==> config.mk <==
export PLATFORM = asap7
export DESIGN_NAME = weight_loader
export DESIGN_NICKNAME = d
export VERILOG_FILES = /design/src/rtl/weight_loader.sv
export SDC_FILE = /design/constraint.sdc
export NUM_CORES = 1
export LEC_CHECK = 0
export BUFFER_PORTS_ARGS = -buffer_cell BUFx2_ASAP7_75t_R
export CORE_ASPECT_RATIO = 0.9
export CORE_UTILIZATION = 60
export CORNER = BC
export DETAILED_ROUTE_END_ITERATION = 10
export HOLD_SLACK_MARGIN = 15.0
export PLACE_DENSITY = 0.8
export SETUP_SLACK_MARGIN = 5.0
export SYNTH_ARGS = -nofsm -noshare
export SYNTH_HDL_FRONTEND = slang
export SYNTH_SLANG_ARGS = --single-unit
==> constraint.sdc <==
# times in ps, capacitances in fF
create_clock -name clk -period 260 [get_ports clk]
set_input_delay 13 -clock clk [delete_from_list [all_inputs] [get_ports clk]]
set_output_delay 13 -clock clk [all_outputs]
set_load 5 [all_outputs]
==> src/rtl/weight_loader.sv <==
// Weight loader: stages one kernel of weight words from a valid/ready stream, then flushes
// them to the downstream weight buffer as one flush pulse followed by ks streamed words.
module weight_loader #(
  parameter int unsigned DATA_WIDTH   = 16,
  parameter int unsigned BUFFER_DEPTH = 16
) (
  input  logic                  clk,
  input  logic                  rst,
  input  logic                  start,
  input  logic [7:0]            kernel_size,
  input  logic                  s_valid,
  input  logic [DATA_WIDTH-1:0] s_data,
  output logic                  s_ready,
  output logic                  flush,
  output logic [DATA_WIDTH-1:0] wb_data,
  input  logic                  flush_busy,
  output logic                  busy,
  output logic                  done,
  output logic                  err
);

  localparam int unsigned IdxW  = (BUFFER_DEPTH > 1) ? $clog2(BUFFER_DEPTH) : 1;
  localparam logic [7:0]  MaxKs = 8'(BUFFER_DEPTH);

  typedef enum logic [2:0] {
    StIdle,
    StFill,
    StFlush,
    StStream,
    StDone,
    StErr
  } state_e;

  state_e                state_q, state_d;
  logic [7:0]            ks_q, ks_d;
  logic [7:0]            wcnt_q, wcnt_d;
  logic [7:0]            rcnt_q, rcnt_d;
  logic [7:0]            ks_last;
  logic                  accept;
  logic [DATA_WIDTH-1:0] stage_q [BUFFER_DEPTH];

  assign ks_last = ks_q - 8'd1;
  assign accept  = (state_q == StFill) && s_valid;

  always_ff @(posedge clk or posedge rst) begin
    if (rst) begin
      state_q <= StIdle;
      ks_q    <= '0;
      wcnt_q  <= '0;
      rcnt_q  <= '0;
    end else begin
      state_q <= state_d;
      ks_q    <= ks_d;
      wcnt_q  <= wcnt_d;
      rcnt_q  <= rcnt_d;
    end
  end

  // Staging RAM is deliberately not reset; entries are always rewritten before being read.
  always_ff @(posedge clk) begin
    if (accept) begin
      stage_q[wcnt_q[IdxW-1:0]] <= s_data;
    end
  end

  always_comb begin
    state_d = state_q;
    ks_d    = ks_q;
    wcnt_d  = wcnt_q;
    rcnt_d  = rcnt_q;
    s_ready = 1'b0;
    flush   = 1'b0;
    wb_data = '0;
    busy    = 1'b1;
    done    = 1'b0;
    err     = 1'b0;
    unique case (state_q)
      StIdle: begin
        busy = 1'b0;
        if (start) begin
          ks_d    = kernel_size;
          wcnt_d  = '0;
          state_d = ((kernel_size == 8'd0) || (kernel_size > MaxKs)) ? StErr : StFill;
        end
      end
      StFill: begin
        s_ready = 1'b1;
        if (s_valid) begin
          wcnt_d = wcnt_q + 8'd1;
          if (wcnt_q == ks_last) begin
            state_d = StFlush;
          end
        end
      end
      StFlush: begin
        if (!flush_busy) begin
          flush   = 1'b1;
          rcnt_d  = '0;
          state_d = StStream;
        end
      end
      StStream: begin
        wb_data = stage_q[rcnt_q[IdxW-1:0]];
        rcnt_d  = rcnt_q + 8'd1;
        if (rcnt_q == ks_last) begin
          state_d = StDone;
        end
      end
      StDone: begin
        done    = 1'b1;
        state_d = StIdle;
      end
      StErr: begin
        done    = 1'b1;
        err     = 1'b1;
        state_d = StIdle;
      end
      default: state_d = StIdle;
    endcase
  end

endmodule
# --- Word level (Yosys, flattened, before mapping) ---
# Memory sizes are Yosys's and may differ from the RTL's.
# Cells that the tools add are included.
word_totals:
  mem_count: 1
  output_inout_bits: 21
  elab_cells: 53
  regBits: 27
  ramBits: 256
  inputBits: 29
mem_list:
  columns: ["memory", "words", "word_bits", "read_ports", "rd_clocked_by_memory_dff", "wr", "line_no", "source"]
  rows:
  - ["stage_q", 16, 16, 1, 0, 1, "40", "logic [DATA_WIDTH-1:0] stage_q [BUFFER_DEPTH];"]
op_classes:
  mux: 21
  n_eq_ne: 12
  magnitude_cmp: 1
  add_sub_neg: 3
  reduce_logical: 11
op_table:
  columns: ["op", "n"]
  rows:
  - ["$pmux W8 S2", 2]
  - ["$mux W8", 3]
  - ["$mux W3", 6]
  - ["$add A8 B1 Y8 const B", 2]
  - ["$eq A8 B8 Y1", 2]
  - ["$mux W16", 1]
  - ["$pmux W3 S4", 1]
  - ["$gt A8 B5 Y1 const B", 1]
  - ["$logic_not A8 Y1", 1]
  - ["$mux W1", 8]
  - ["$ne A2 B2 Y1 const B", 4]
  - ["$sub A8 B1 Y8 const B", 1]
  - ["$eq A3 B2 Y1 const B", 2]
  - ["$eq A3 B3 Y1 const B", 2]
  - ["$reduce_and A5 Y1", 1]
  - ["$reduce_and A2 Y1", 2]
  - ["$reduce_bool A2 Y1", 2]
  - ["$eq A3 B1 Y1 const B", 1]
  - ["$logic_not A3 Y1", 1]
  - ["$reduce_and A3 Y1", 1]
  - ["$ne A2 B1 Y1 const B", 1]
  - ["$reduce_or A2 Y1", 1]
  - ["$logic_and A1 B1 Y1", 1]
  - ["$logic_or A1 B1 Y1", 1]

# --- Longest topological paths before layout ---
# Gate-level depths: netlist of the first run.
logic_depth:
  depth_word: 5
  ltp_mapped: 10
  mapped_depth_nobuf: 7

# --- Least setup slack after synthesis of the first run ---
# OpenSTA, ideal clock, no wires.
synth_path:
  path_type: "reg2reg"
  startpoint: "register state_q[0]"
  endpoint: "register rcnt_q[7]"
  path_slack_ps: 9.8
  required_time_ps: 245.5
  arrival_time_ps: 235.7
  synth_period_minus_slack_ps: 250.2
  stages_incl_launch_ff: 8
  setup_ps: 14.5
  path_buffers: 0
  cell_sequence: "DFFASRHQNx1 > AND2x2 > OR3x1 > OR4x1 > OR3x1 > OR3x1 > XOR2x2 > AND2x4"
synth_between:
  elab_chain_cells: 3
  word_cells_on_any_way: 6
  classes_between: "eq/ne (3); mux (1); reduce/logical (2)"
synth_rtl:
  columns: ["element", "line_no", "source"]
  rows:
  - ["from (decl)", "34", "state_e state_q, state_d;"]
  - ["from (signal assigned)", "47", "state_q <= StIdle;"]
  - ["from (signal assigned)", "52", "state_q <= state_d;"]
  - ["$eq A3 B2 Y1", "77", "unique case (state_q)"]
  - ["$ne A2 B2 Y1 (no line) / $reduce_bool A2 Y1 (equally long branches)", null, null]
  - ["$reduce_and A2 Y1 (no line)", null, null]
  - ["to (signal assigned)", "55", "rcnt_q <= rcnt_d;"]
  - ["to (decl)", "37", "logic [7:0] rcnt_q, rcnt_d;"]
# Parallel ways exist; a longest one is shown, timed or not.
# A chain may end at the register's enable or synchronous reset.

# --- Worst setup path after layout of the first run ---
layout_path:
  startpoint: "register rcnt_q[0]"
  endpoint: "output wb_data[7]"
layout_between:
  elab_chain_cells: 2
layout_rtl:
  columns: ["element", "line_no", "source"]
  rows:
  - ["$mem_v2 Z16 W16", null, null]
  - ["$mux W16", "77", null]
  - ["to (decl)", "15", "output logic [DATA_WIDTH-1:0] wb_data,"]
# No other way between the ends.

==> flow_metrics.py, run 1 <==
metrics = {
    "floorplan": {
        "coreArea_um2": 327,
        "ios": 50,
        "fp-row-count": 63,
        "die-area_um2": 412,
        "initial_core_util_pct": 61.4,
        "die_w_um": 21.3,
        "die_h_um": 19.4,
    },
    "route": {
        "vias": 14200,
        "wl_m4_um": 469,
        "drt_iter0_drc": 305,
        "wl_m2_um": 1600,
        "drtPass1Iterations": 5,
        "viasPerCell": 7.55,
        "postRouteWirelength_um": 4300,
        "wl_per_cell_um": 2.28,
        "ant_nets": 0,
        "wl_m3_um": 2140,
        "drc_errors": 0,
    },
    "clock_tree": {
        "clk_latency_ps": 71,
        "path_clk_slew_ps": 12,
        "clock_path_buffers": 3,
        "cts_tree": "built",
        "cts-root-buf": "BUFx4",
        "cts_buffers": 34,
        "htree_levels": 2,
        "cts_sinks": 283,
    },
    "global_routing": {
        "grt_pass1_vias": 12800,
        "grt_max_degree": 50,
        "grt_pass1_wl_um": 6530,
        "track_usage_pct": 12.2,
        "grt.overflow.total": 0,
    },
    "worst_hold_path": {
        "worstHoldEndpoint": "ks_q[2]$_DFFE_PP0P_",
        "min_path_type": "primary input to flop",
        "hold_start": "kernel_size[2]",
        "whs_path_depth": 7,
    },
    "timing": {
        "report.final.hold_viol_count": 0,
        "max_slew_margin_pct": 61.5,
        "worst_pin_slew_ps": 123,
        "fin_crit_sh_pct": 115,
        "tns_ps": -559,
        "hold_ws_ps": 18.1,
        "fin_crit_ps": 299,
        "setup_viol": 16,
        "setup_slack_ps": -39.3,
        "rsz0062_at_grt": "true",
        "fmax_mhz": 3340,
        "drv_slew": 0,
        "fin_worst_skew_ps": 5.10,
    },
    "power": {
        "p_seq_share_pct": 40.1,
        "total_power_mw": 9.64,
        "max-vdd-ir-drop_mv": 16.3,
        "powerDensity_nw_per_um2": 42500,
        "power.internal_mw": 6.51,
        "sw_frac_of_total_pct": 32.5,
        "p_comb_share_pct": 45.8,
        "pwr-share-clk_pct": 14.1,
        "p_leak_nw": 146,
        "switchingPower_mw": 3.13,
    },
    "critical_path": {
        "reg2reg_to": "rcnt_q[7]$_DFFE_PP0P_",
        "cp_num_buf_inv": 3,
        "rrSetupSlack_ps": 6,
        "worstSetupPathType": "flop to primary output",
        "path_common_cell": "OA211x2",
        "crit_chain": "BUFx6f -> BUFx12f -> NAND2x1 -> OA211x2 -> OR3x1 -> OA211x2 -> OA21x2 -> BUFx3",
        "end_kind": "primary output",
        "required_ps": 247,
        "r2r_cells": 6,
        "cp_slowest_stage_delay_ps": 48,
        "cp_data_arrival_time_ps": 286,
        "critPathTopFamily": "compound AO/OA/AOI/OAI gates",
        "cp_max_fo": 22,
        "rr_startpoint": "rcnt_q[1]$_DFFE_PP0P_",
        "startpoint_type": "flop",
        "cpMaxStageDelayCell": "DFFASRHQNx1",
    },
    "placement": {
        "gp_congestion": 0.565,
        "io_buffers": 49,
        "dpl_cell_area_um2": 203,
        "place_ws_ps": 17.1,
        "hpwlAfterDp_um": 2480,
    },
    "logic_synthesis": {
        "yosysTopAreaCell": "DFFHQNx1",
        "async_flop_share_pct": 9.54,
        "synth_area_leaders": "DFFHQNx1, AO21x1, NOR2x1, OA211x2, DFFASRHQNx1",
        "synth_top_area_share_pct": 37.2,
        "synth_cells": 1554,
        "yosysUniqueCellTypes": 36,
        "synth.avg_cell_area_um2": 0.129,
        "synth_area_um2": 201,
        "ys_ff_latch": 283,
        "seq_area_frac_synth_pct": 42.3,
        "synth_top_flop_cell": "DFFHQNx1",
        "ys.warnings.count": 1,
    },
    "cells_and_area": {
        "nets": 1765,
        "layout-drive-gt1-share_pct": 34.3,
        "antennaDiodeCount": 0,
        "nFillCells": 1582,
        "final_area_um2": 227,
        "areaGrowthSynthToFinish_pct": 13.0,
    },
    "outcome": {
        "violations": "negative setup slack",
        "status": "complete, but fails checks",
    },
    "run": {
        "drv_cap": 0,
    },
}
-- Yosys cell counts, types with 2 or more instances --
cell type / count
DFFHQNx1: 256
BUFx6f: 5
NAND2x1: 80
OAI21x1: 52
XOR2x2: 11
OR2x2: 3
OA21x2: 60
OR3x1: 24
AND5x1: 2
XNOR2x2: 18
BUFx2: 95
AO21x1: 329
NOR2x1: 242
AND2x2: 78
AND3x1: 19
DFFASRHQNx1: 27
INVx1: 87
OR4x1: 6
AND3x4: 3
BUFx4f: 4
AND4x1: 5
BUFx3: 26
AND2x4: 12
OA211x2: 98
-- metal layers --
layer / global-route usage [%] / vias to the layer above / share of wire, %
M5: 2.02 / 0 / 2.1
M2: 28.5 / 7666 / 37
M4: 2.33 / 105 / 11
M1: - / 5528 / -
M3: 26.1 / 941 / 50
M7: 0 / - / 0
M6: 0 / 0 / 0
-- kinds of logic after synthesis --
group | count (synthesis) | share of synthesized area [%]
AO/OA/AOI/OAI | 544 | 26.5
AND/OR/NAND/NOR | 479 | 21.7
flip-flops | 283 | 42.3
buffers and inverters | 218 | 7.10
XOR/XNOR | 29 | 2.32
other | 1 | 0.0218
-- worst register-to-register path: stages, from the launching register on --
cell	delay, ps
DFFASRHQNx1	50
BUFx4	40
OR4x1	51
OR3x1	33
OR3x1	28
XOR2x2	27
AND2x4	13
-- through the flow --
stage                     util [%]  instances
after floorplan                  -       1580
after global placement        62.1       1665
after detailed placement      62.1       1665
after CTS                     68.3       1870
after global routing          69.4       1886
final                         69.4       1886
-- sequential cells by signal, summed over array words and instances, names as in the netlist --
| register | cells |
|---|---|
| wcnt_q | 8 |
| stage_q | 256 |
| state_q | 3 |
| rcnt_q | 8 |
| ks_q | 8 |
-- layout make-up --
class                      count  area (µm²)  area share [%]
clock buffer                  57        8.06            3.56
clock inverter                 3       0.292           0.129
inverter                      88        3.97            1.75
multi-input combinational   1052         102            45.0
sequential                   283        84.9            37.4
tap                          126        3.67            1.62
tie                           27        1.18           0.521
timing repair buffer         250        22.6            9.96
-- power by group through the flow --
| stage | sequential (mW) | combinational [mW] | clock (mW) |
|---|---|---|---|
| after floorplan | 3.83 | 3.74 | 0 |
| after global placement | 3.89 | 3.99 | 0 |
| after detailed placement | 3.90 | 4.02 | 0 |
| after CTS | 3.86 | 4.24 | 1.36 |
| after global routing | 3.91 | 4.59 | 1.41 |
| final | 3.87 | 4.42 | 1.36 |
-- worst max-delay path by stage --
stage / start / end / cells past startpoint
CTS: rcnt_q[0]$_DFFE_PP0P_ / wb_data[14] / 8
detailed placement: ks_q[2]$_DFFE_PP0P_ / state_q[1]$_DFFE_PP0P_ / 7
global route: rcnt_q[0]$_DFFE_PP0P_ / wb_data[14] / 8
floorplan: state_q[0]$_DFFE_PP0P_ / rcnt_q[7]$_DFFE_PP0P_ / 7
global placement: ks_q[2]$_DFFE_PP0P_ / state_q[1]$_DFFE_PP0P_ / 7
finish: rcnt_q[0]$_DFFE_PP0P_ / wb_data[7] / 8
-- layout by cell type, fill, tap and decap left out, types with 19 or more instances in the layout --
| master | count |
|---|---|
| TIEHIx1 | 27 |
| DFFASRHQNx1 | 27 |
| BUFx3 | 32 |
| DFFHQNx1 | 256 |
| BUFx2 | 192 |
| OA21x2 | 60 |
| AND2x2 | 69 |
| AND3x1 | 19 |
| INVx1 | 84 |
| BUFx8 | 29 |
| OAI21x1 | 52 |
| OA211x2 | 98 |
| AND2x4 | 21 |
| AO21x1 | 329 |
| NOR2x1 | 242 |
| OR3x1 | 24 |
| NAND2x1 | 78 |
-- what timing repair did --
action,CTS,global route
pin swaps,1,11
setup buffers,2,8
hold buffers,143,0
cloned,0,8
setup endpoints to repair,16,16
resized for setup,34,46
hold endpoints to repair,310,0
Note: power is estimated with default switching activity, not from simulation.
==> run 2, diff against run 1 <==
Settings changed: CORE_MARGIN from default to 3, SETUP_SLACK_MARGIN 5.0 to default.
==> run 2 against run 1 <==
Net effect: the flow still finishes with violations (negative setup slack); core utilization shrank 0.28 points; wire length increased by 0.19%; clock skew up 0.79 ps; sequential power hardly changed; critical path type unchanged; clock power decreased by 5%; design area shrank 0.40%.
==> flow_metrics.py, run 2 (synthesized netlist as in run 1, its figures left out) <==
metrics = {
    "cells_and_area": {
        "nFillCells": 1613,
        "multi_input_area_um2": 102,
        "finalNonFillerCells": 1899,
        "nets": 1782,
        "areaGrowthSynthToFinish_pct": 12.6,
        "antennaDiodeCount": 0,
        "final_common_cell": "AO21x1",
        "final_cell_mix": "AO21x1, DFFHQNx1, NOR2x1, BUFx2, OA211x2",
        "regArea_um2": 84.9,
        "largest_register_ff_count": 256,
        "layout-drive-gt1-share_pct": 34.7,
    },
    "clock_tree": {
        "cts_tree": "built",
        "cts_sinks": 283,
        "cts-root-buf": "BUFx4",
        "clk_latency_ps": 77,
        "htree_levels": 1,
        "path_clk_slew_ps": 12,
        "cts_buffers": 31,
        "clock_path_buffers": 3,
    },
    "floorplan": {
        "die-area_um2": 590,
        "fp-row-count": 63,
        "die_h_um": 23.4,
        "ios": 50,
        "coreArea_um2": 327,
        "die_w_um": 25.3,
        "initial_core_util_pct": 61.4,
    },
    "critical_path": {
        "startpoint_type": "flop",
        "end_kind": "primary output",
        "cp_slowest_stage_delay_ps": 51,
        "crit_chain": "BUFx6f -> BUFx12f -> AND2x2 -> AO21x1 -> OA21x2 -> OAI21x1 -> OA211x2 -> OA21x2 -> BUFx2",
        "cp_max_fo": 36,
        "path_common_cell": "OA21x2",
        "required_ps": 247,
        "cp_data_arrival_time_ps": 303,
        "worstSetupPathType": "flop to primary output",
        "cpMaxStageDelayCell": "DFFASRHQNx1",
    },
    "power": {
        "p_leak_nw": 144,
        "powerDensity_nw_per_um2": 41900,
        "max-vdd-ir-drop_mv": 15.9,
    },
    "route": {
        "drc_errors": 0,
        "vias": 14200,
        "ant_nets": 0,
        "drt_iter0_drc": 268,
        "viasPerCell": 7.49,
        "drtPass1Iterations": 4,
        "wl_per_cell_um": 2.27,
        "postRouteWirelength_um": 4310,
    },
    "timing": {
        "setup_viol": 17,
        "worst_pin_slew_ps": 119,
        "fin_crit_sh_pct": 122,
        "drv_slew": 0,
        "max_slew_margin_pct": 62.9,
        "hold_ws_ps": 17.6,
        "fmax_mhz": 3160,
        "setup_slack_ps": -56.0,
        "report.final.hold_viol_count": 0,
        "fin_crit_ps": 316,
        "rsz0062_at_grt": "true",
        "fin_worst_skew_ps": 5.90,
    },
    "placement": {
        "io_buffers": 49,
        "gp_congestion": 0.562,
        "hpwlAfterDp_um": 2600,
        "placedCellCount": 1677,
    },
    "run": {
        "drv_cap": 0,
    },
    "global_routing": {
        "track_usage_pct": 8.47,
        "grt_pass1_wl_um": 6670,
        "grt.overflow.total": 0,
        "grt_pass1_vias": 12800,
        "grt_max_degree": 58,
    },
    "outcome": {
        "status": "complete, but fails checks",
        "violations": "negative setup slack",
    },
    "worst_hold_path": {
        "min_path_type": "primary input to flop",
    },
}
[run 2: cell types whose count changed in the layout (fill, tap and decap cells not counted), moves of 5 or more]
cell,before,now
AND2x2,69,76
AND2x4,21,12
BUFx12f,11,3
BUFx2,192,209
BUFx3,32,39
BUFx4f,17,12
[run 2: per-stage QoR]
| step | utilization (%) | setup slack, ps | setup TNS (ps) | cell area (µm²) | power (mW) |
|---|---|---|---|---|---|
| floorplan | - | 9.78 | 0 | 202 | 7.57 |
| global placement | 62.4 | 21.7 | 0 | 204 | 7.88 |
| detailed placement | 62.4 | 19.8 | 0 | 204 | 7.93 |
| CTS | 68.5 | -53.2 | -797 | 224 | 9.38 |
| global route | 69.1 | -61.7 | -945 | 226 | 9.75 |
| finish | 69.1 | -56.0 | -819 | 226 | 9.47 |
[run 2: final cells by class]
type	instances	share of cell area, %
clock buffer	50	3.30
timing repair buffer	270	10.1
clock inverter	3	0.0904
tie	27	0.523
tap	126	1.63
multi-input combinational	1052	45.1
inverter	88	1.74
sequential	283	37.6
[run 2: where the power goes]
group          switching [mW]  internal, mW
clock network           0.579         0.715
registers               0.650          3.21
logic                    1.84          2.48
total                    3.07          6.40
[run 2: per-layer routing]
| layer | track usage, % | wire [µm] |
|---|---|---|
| M2 | 20.0 | 1610 |
| M3 | 17.7 | 2120 |
| M4 | 1.54 | 479 |
| M5 | 1.52 | 110 |
| M6 | 0 | 0 |
| M7 | 0 | 0 |
[run 2: critical path: cells and delay by family, from the launching register on]
kind | cells | cell delay [ps]
AOI/OAI and AO/OA | 5 | 74
buffers and inverters | 3 | 60
DFF | 1 | 51
and+or+nand+nor | 1 | 25
[run 2: final timing paths]
check	to	startpoint	cells after the start	slack, ps
max reg2reg	stage_q[0][14]$_DFFE_PP_	state_q[1]$_DFFE_PP0P_	9	-1
max	wb_data[14]	rcnt_q[0]$_DFFE_PP0P_	9	-56
max in group asynchronous	ks_q[1]$_DFFE_PP0P_	rst	8	204
min in group asynchronous	ks_q[0]$_DFFE_PP0P_	rst	8	27
min	stage_q[7][8]$_DFFE_PP_	s_data[8]	6	18
min reg2reg	stage_q[5][11]$_DFFE_PP_	stage_q[5][11]$_DFFE_PP_	2	47
[run 2: timing repair]
action	CTS	global route
pin swaps	0	4
gates cloned	0	3
setup buffers	2	4
hold buffers	159	1
setup endpoints to repair	16	17
resized for setup	15	36
endpoints found under the hold margin	310	3
==> run 3, diff against run 2 <==
Settings changed: RECOVER_POWER from default to 50.
==> run 3 against run 2 <==
Net effect: the flow still finishes with violations (negative setup slack); critical path depth unchanged; cell count unchanged; largest power group unchanged; clock skew fell by 0.057 ps; critical endpoint unchanged.
==> flow_metrics.py, run 3 (synthesized netlist as in run 1, its figures left out) <==
metrics = {
    "outcome": {
        "status": "complete, but fails checks",
        "violations": "negative setup slack",
    },
    "global_routing": {
        "grt_pass1_vias": 12800,
        "grt_pass1_wl_um": 6670,
        "grt_max_degree": 58,
        "grt.overflow.total": 0,
        "track_usage_pct": 8.47,
    },
    "floorplan": {
        "die_w_um": 25.3,
        "coreArea_um2": 327,
        "die-area_um2": 590,
        "initial_core_util_pct": 61.4,
        "fp-row-count": 63,
        "ios": 50,
        "die_h_um": 23.4,
    },
    "critical_path": {
        "path_depth": 9,
        "startpoint_type": "flop",
        "required_ps": 247,
        "startpoint": "rcnt_q[0]$_DFFE_PP0P_",
        "critPathTopFamily": "compound AO/OA/AOI/OAI gates",
        "cpMaxStageDelayCell": "DFFASRHQNx1",
        "r2r_cells": 9,
        "cp_slowest_stage_delay_ps": 51,
        "rr_startpoint": "state_q[1]$_DFFE_PP0P_",
        "cp_num_buf_inv": 3,
        "crit_path_end": "wb_data[14]",
        "worstSetupPathType": "flop to primary output",
        "cp_max_fo": 36,
        "reg2reg_to": "stage_q[7][9]$_DFFE_PP_",
        "end_kind": "primary output",
        "rrSetupSlack_ps": -20,
        "path_common_cell": "OA21x2",
        "crit_chain": "BUFx6f -> BUFx12f -> AND2x2 -> AO21x1 -> OA21x2 -> OAI21x1 -> OA211x2 -> OA21x2 -> BUFx2",
        "cp_data_arrival_time_ps": 303,
    },
    "cells_and_area": {
        "areaGrowthSynthToFinish_pct": 12.2,
        "nets": 1782,
        "layout-drive-gt1-share_pct": 34.7,
        "final_cell_mix": "AO21x1, DFFHQNx1, NOR2x1, BUFx2, OA211x2",
        "final_common_cell": "AO21x1",
        "final_util_pct": 68.8,
        "antennaDiodeCount": 0,
        "largest_register_ff_count": 256,
    },
    "timing": {
        "tns_ps": -946,
        "setup_viol": 42,
        "report.final.hold_viol_count": 0,
        "worst_pin_slew_ps": 144,
        "drv_slew": 0,
        "rsz0062_at_grt": "true",
        "fmax_mhz": 3170,
        "fin_crit_sh_pct": 122,
        "max_slew_margin_pct": 54.9,
        "fin_crit_ps": 316,
        "fin_worst_skew_ps": 5.84,
        "setup_slack_ps": -55.9,
    },
    "clock_tree": {
        "cts_buffers": 31,
        "htree_levels": 1,
        "clock_path_buffers": 3,
        "path_clk_slew_ps": 13,
        "cts-root-buf": "BUFx4",
        "cts_sinks": 283,
        "cts_tree": "built",
        "clk_latency_ps": 77,
    },
    "worst_hold_path": {
        "min_path_type": "primary input to flop",
        "hold_start": "s_data[8]",
    },
    "placement": {
        "io_buffers": 49,
        "hpwlAfterDp_um": 2600,
        "gp_congestion": 0.562,
        "place_ws_ps": 19.8,
    },
    "route": {
        "wl_per_cell_um": 2.27,
        "drc_errors": 0,
        "ant_nets": 0,
        "viasPerCell": 7.51,
        "drt_iter0_drc": 285,
        "postRouteWirelength_um": 4310,
        "drtPass1Iterations": 4,
        "vias": 14300,
    },
    "power": {
        "switchingPower_mw": 3.06,
        "powerDensity_nw_per_um2": 42000,
        "p_seq_share_pct": 40.8,
        "total_power_mw": 9.45,
        "max-vdd-ir-drop_mv": 15.8,
        "sw_frac_of_total_pct": 32.4,
        "p_comb_share_pct": 45.6,
        "pwr-share-clk_pct": 13.7,
        "power.internal_mw": 6.39,
        "p_leak_nw": 142,
    },
    "run": {
        "drv_cap": 0,
    },
}
[run 3: worst min path at each step]
stage	end	slack [ps]	depth (start not counted)
after floorplan	stage_q[1][0]$_DFFE_PP_	17	1
after global placement	ks_q[0]$_DFFE_PP0P_	30	2
after detailed placement	ks_q[0]$_DFFE_PP0P_	31	2
after CTS	stage_q[7][15]$_DFFE_PP_	15	6
after global routing	stage_q[6][15]$_DFFE_PP_	16	6
final	stage_q[7][8]$_DFFE_PP_	18	6
[run 3: layout make-up]
cell class | count | area [µm²]
Timing Repair Buffer | 270 | 22.5
Sequential cell | 283 | 84.9
Fill cell | 1630 | 102
Clock inverter | 3 | 0.204
Multi-Input combinational cell | 1052 | 101
Tie cell | 27 | 1.18
Inverter | 88 | 3.92
Tap cell | 126 | 3.67
Clock buffer | 50 | 7.45
[run 3: power groups by stage]
stage / clock network, mW / logic [mW] / registers [mW]
2_1_floorplan: 0 / 3.74 / 3.83
3_3_place_gp: 0 / 3.99 / 3.89
3_5_place_dp: 0 / 4.03 / 3.90
4_1_cts: 1.30 / 4.24 / 3.85
5_1_grt: 1.35 / 4.48 / 3.90
6_report: 1.29 / 4.31 / 3.85
[run 3: repair_timing]
item                                    CTS  global route
endpoints found under the setup margin   16            17
pin swaps                                 0             4
hold buffers                            159             1
endpoints found under the hold margin   310             3
gates resized for setup                  15            36
setup buffers                             2             4
gates cloned                              0             3
[run 3: per-stage QoR]
| stage | instances | cell area, µm² | hold WS (ps) |
|---|---|---|---|
| after floorplan | 1580 | 202 | 16.6 |
| after global placement | 1677 | 204 | 30.4 |
| after detailed placement | 1677 | 204 | 30.7 |
| after CTS | 1891 | 224 | 15.3 |
| after global routing | 1899 | 225 | 16.1 |
| final | 1899 | 225 | 18.2 |
[run 3: metal layers]
layer | GRT usage (%) | wire length [µm] | up-vias
M3 | 17.7 | 2110 | 877
M5 | 1.52 | 112 | 0
M7 | 0 | 0 | -
M1 | - | - | 5558
M2 | 20.0 | 1610 | 7719
M4 | 1.54 | 476 | 105
M6 | 0 | 0 | 0
[run 3: worst min-delay path, delay by kind of cell]
kind | cells | cell delay [ps]
compound gates | 1 | 21
buf+inv | 5 | 71
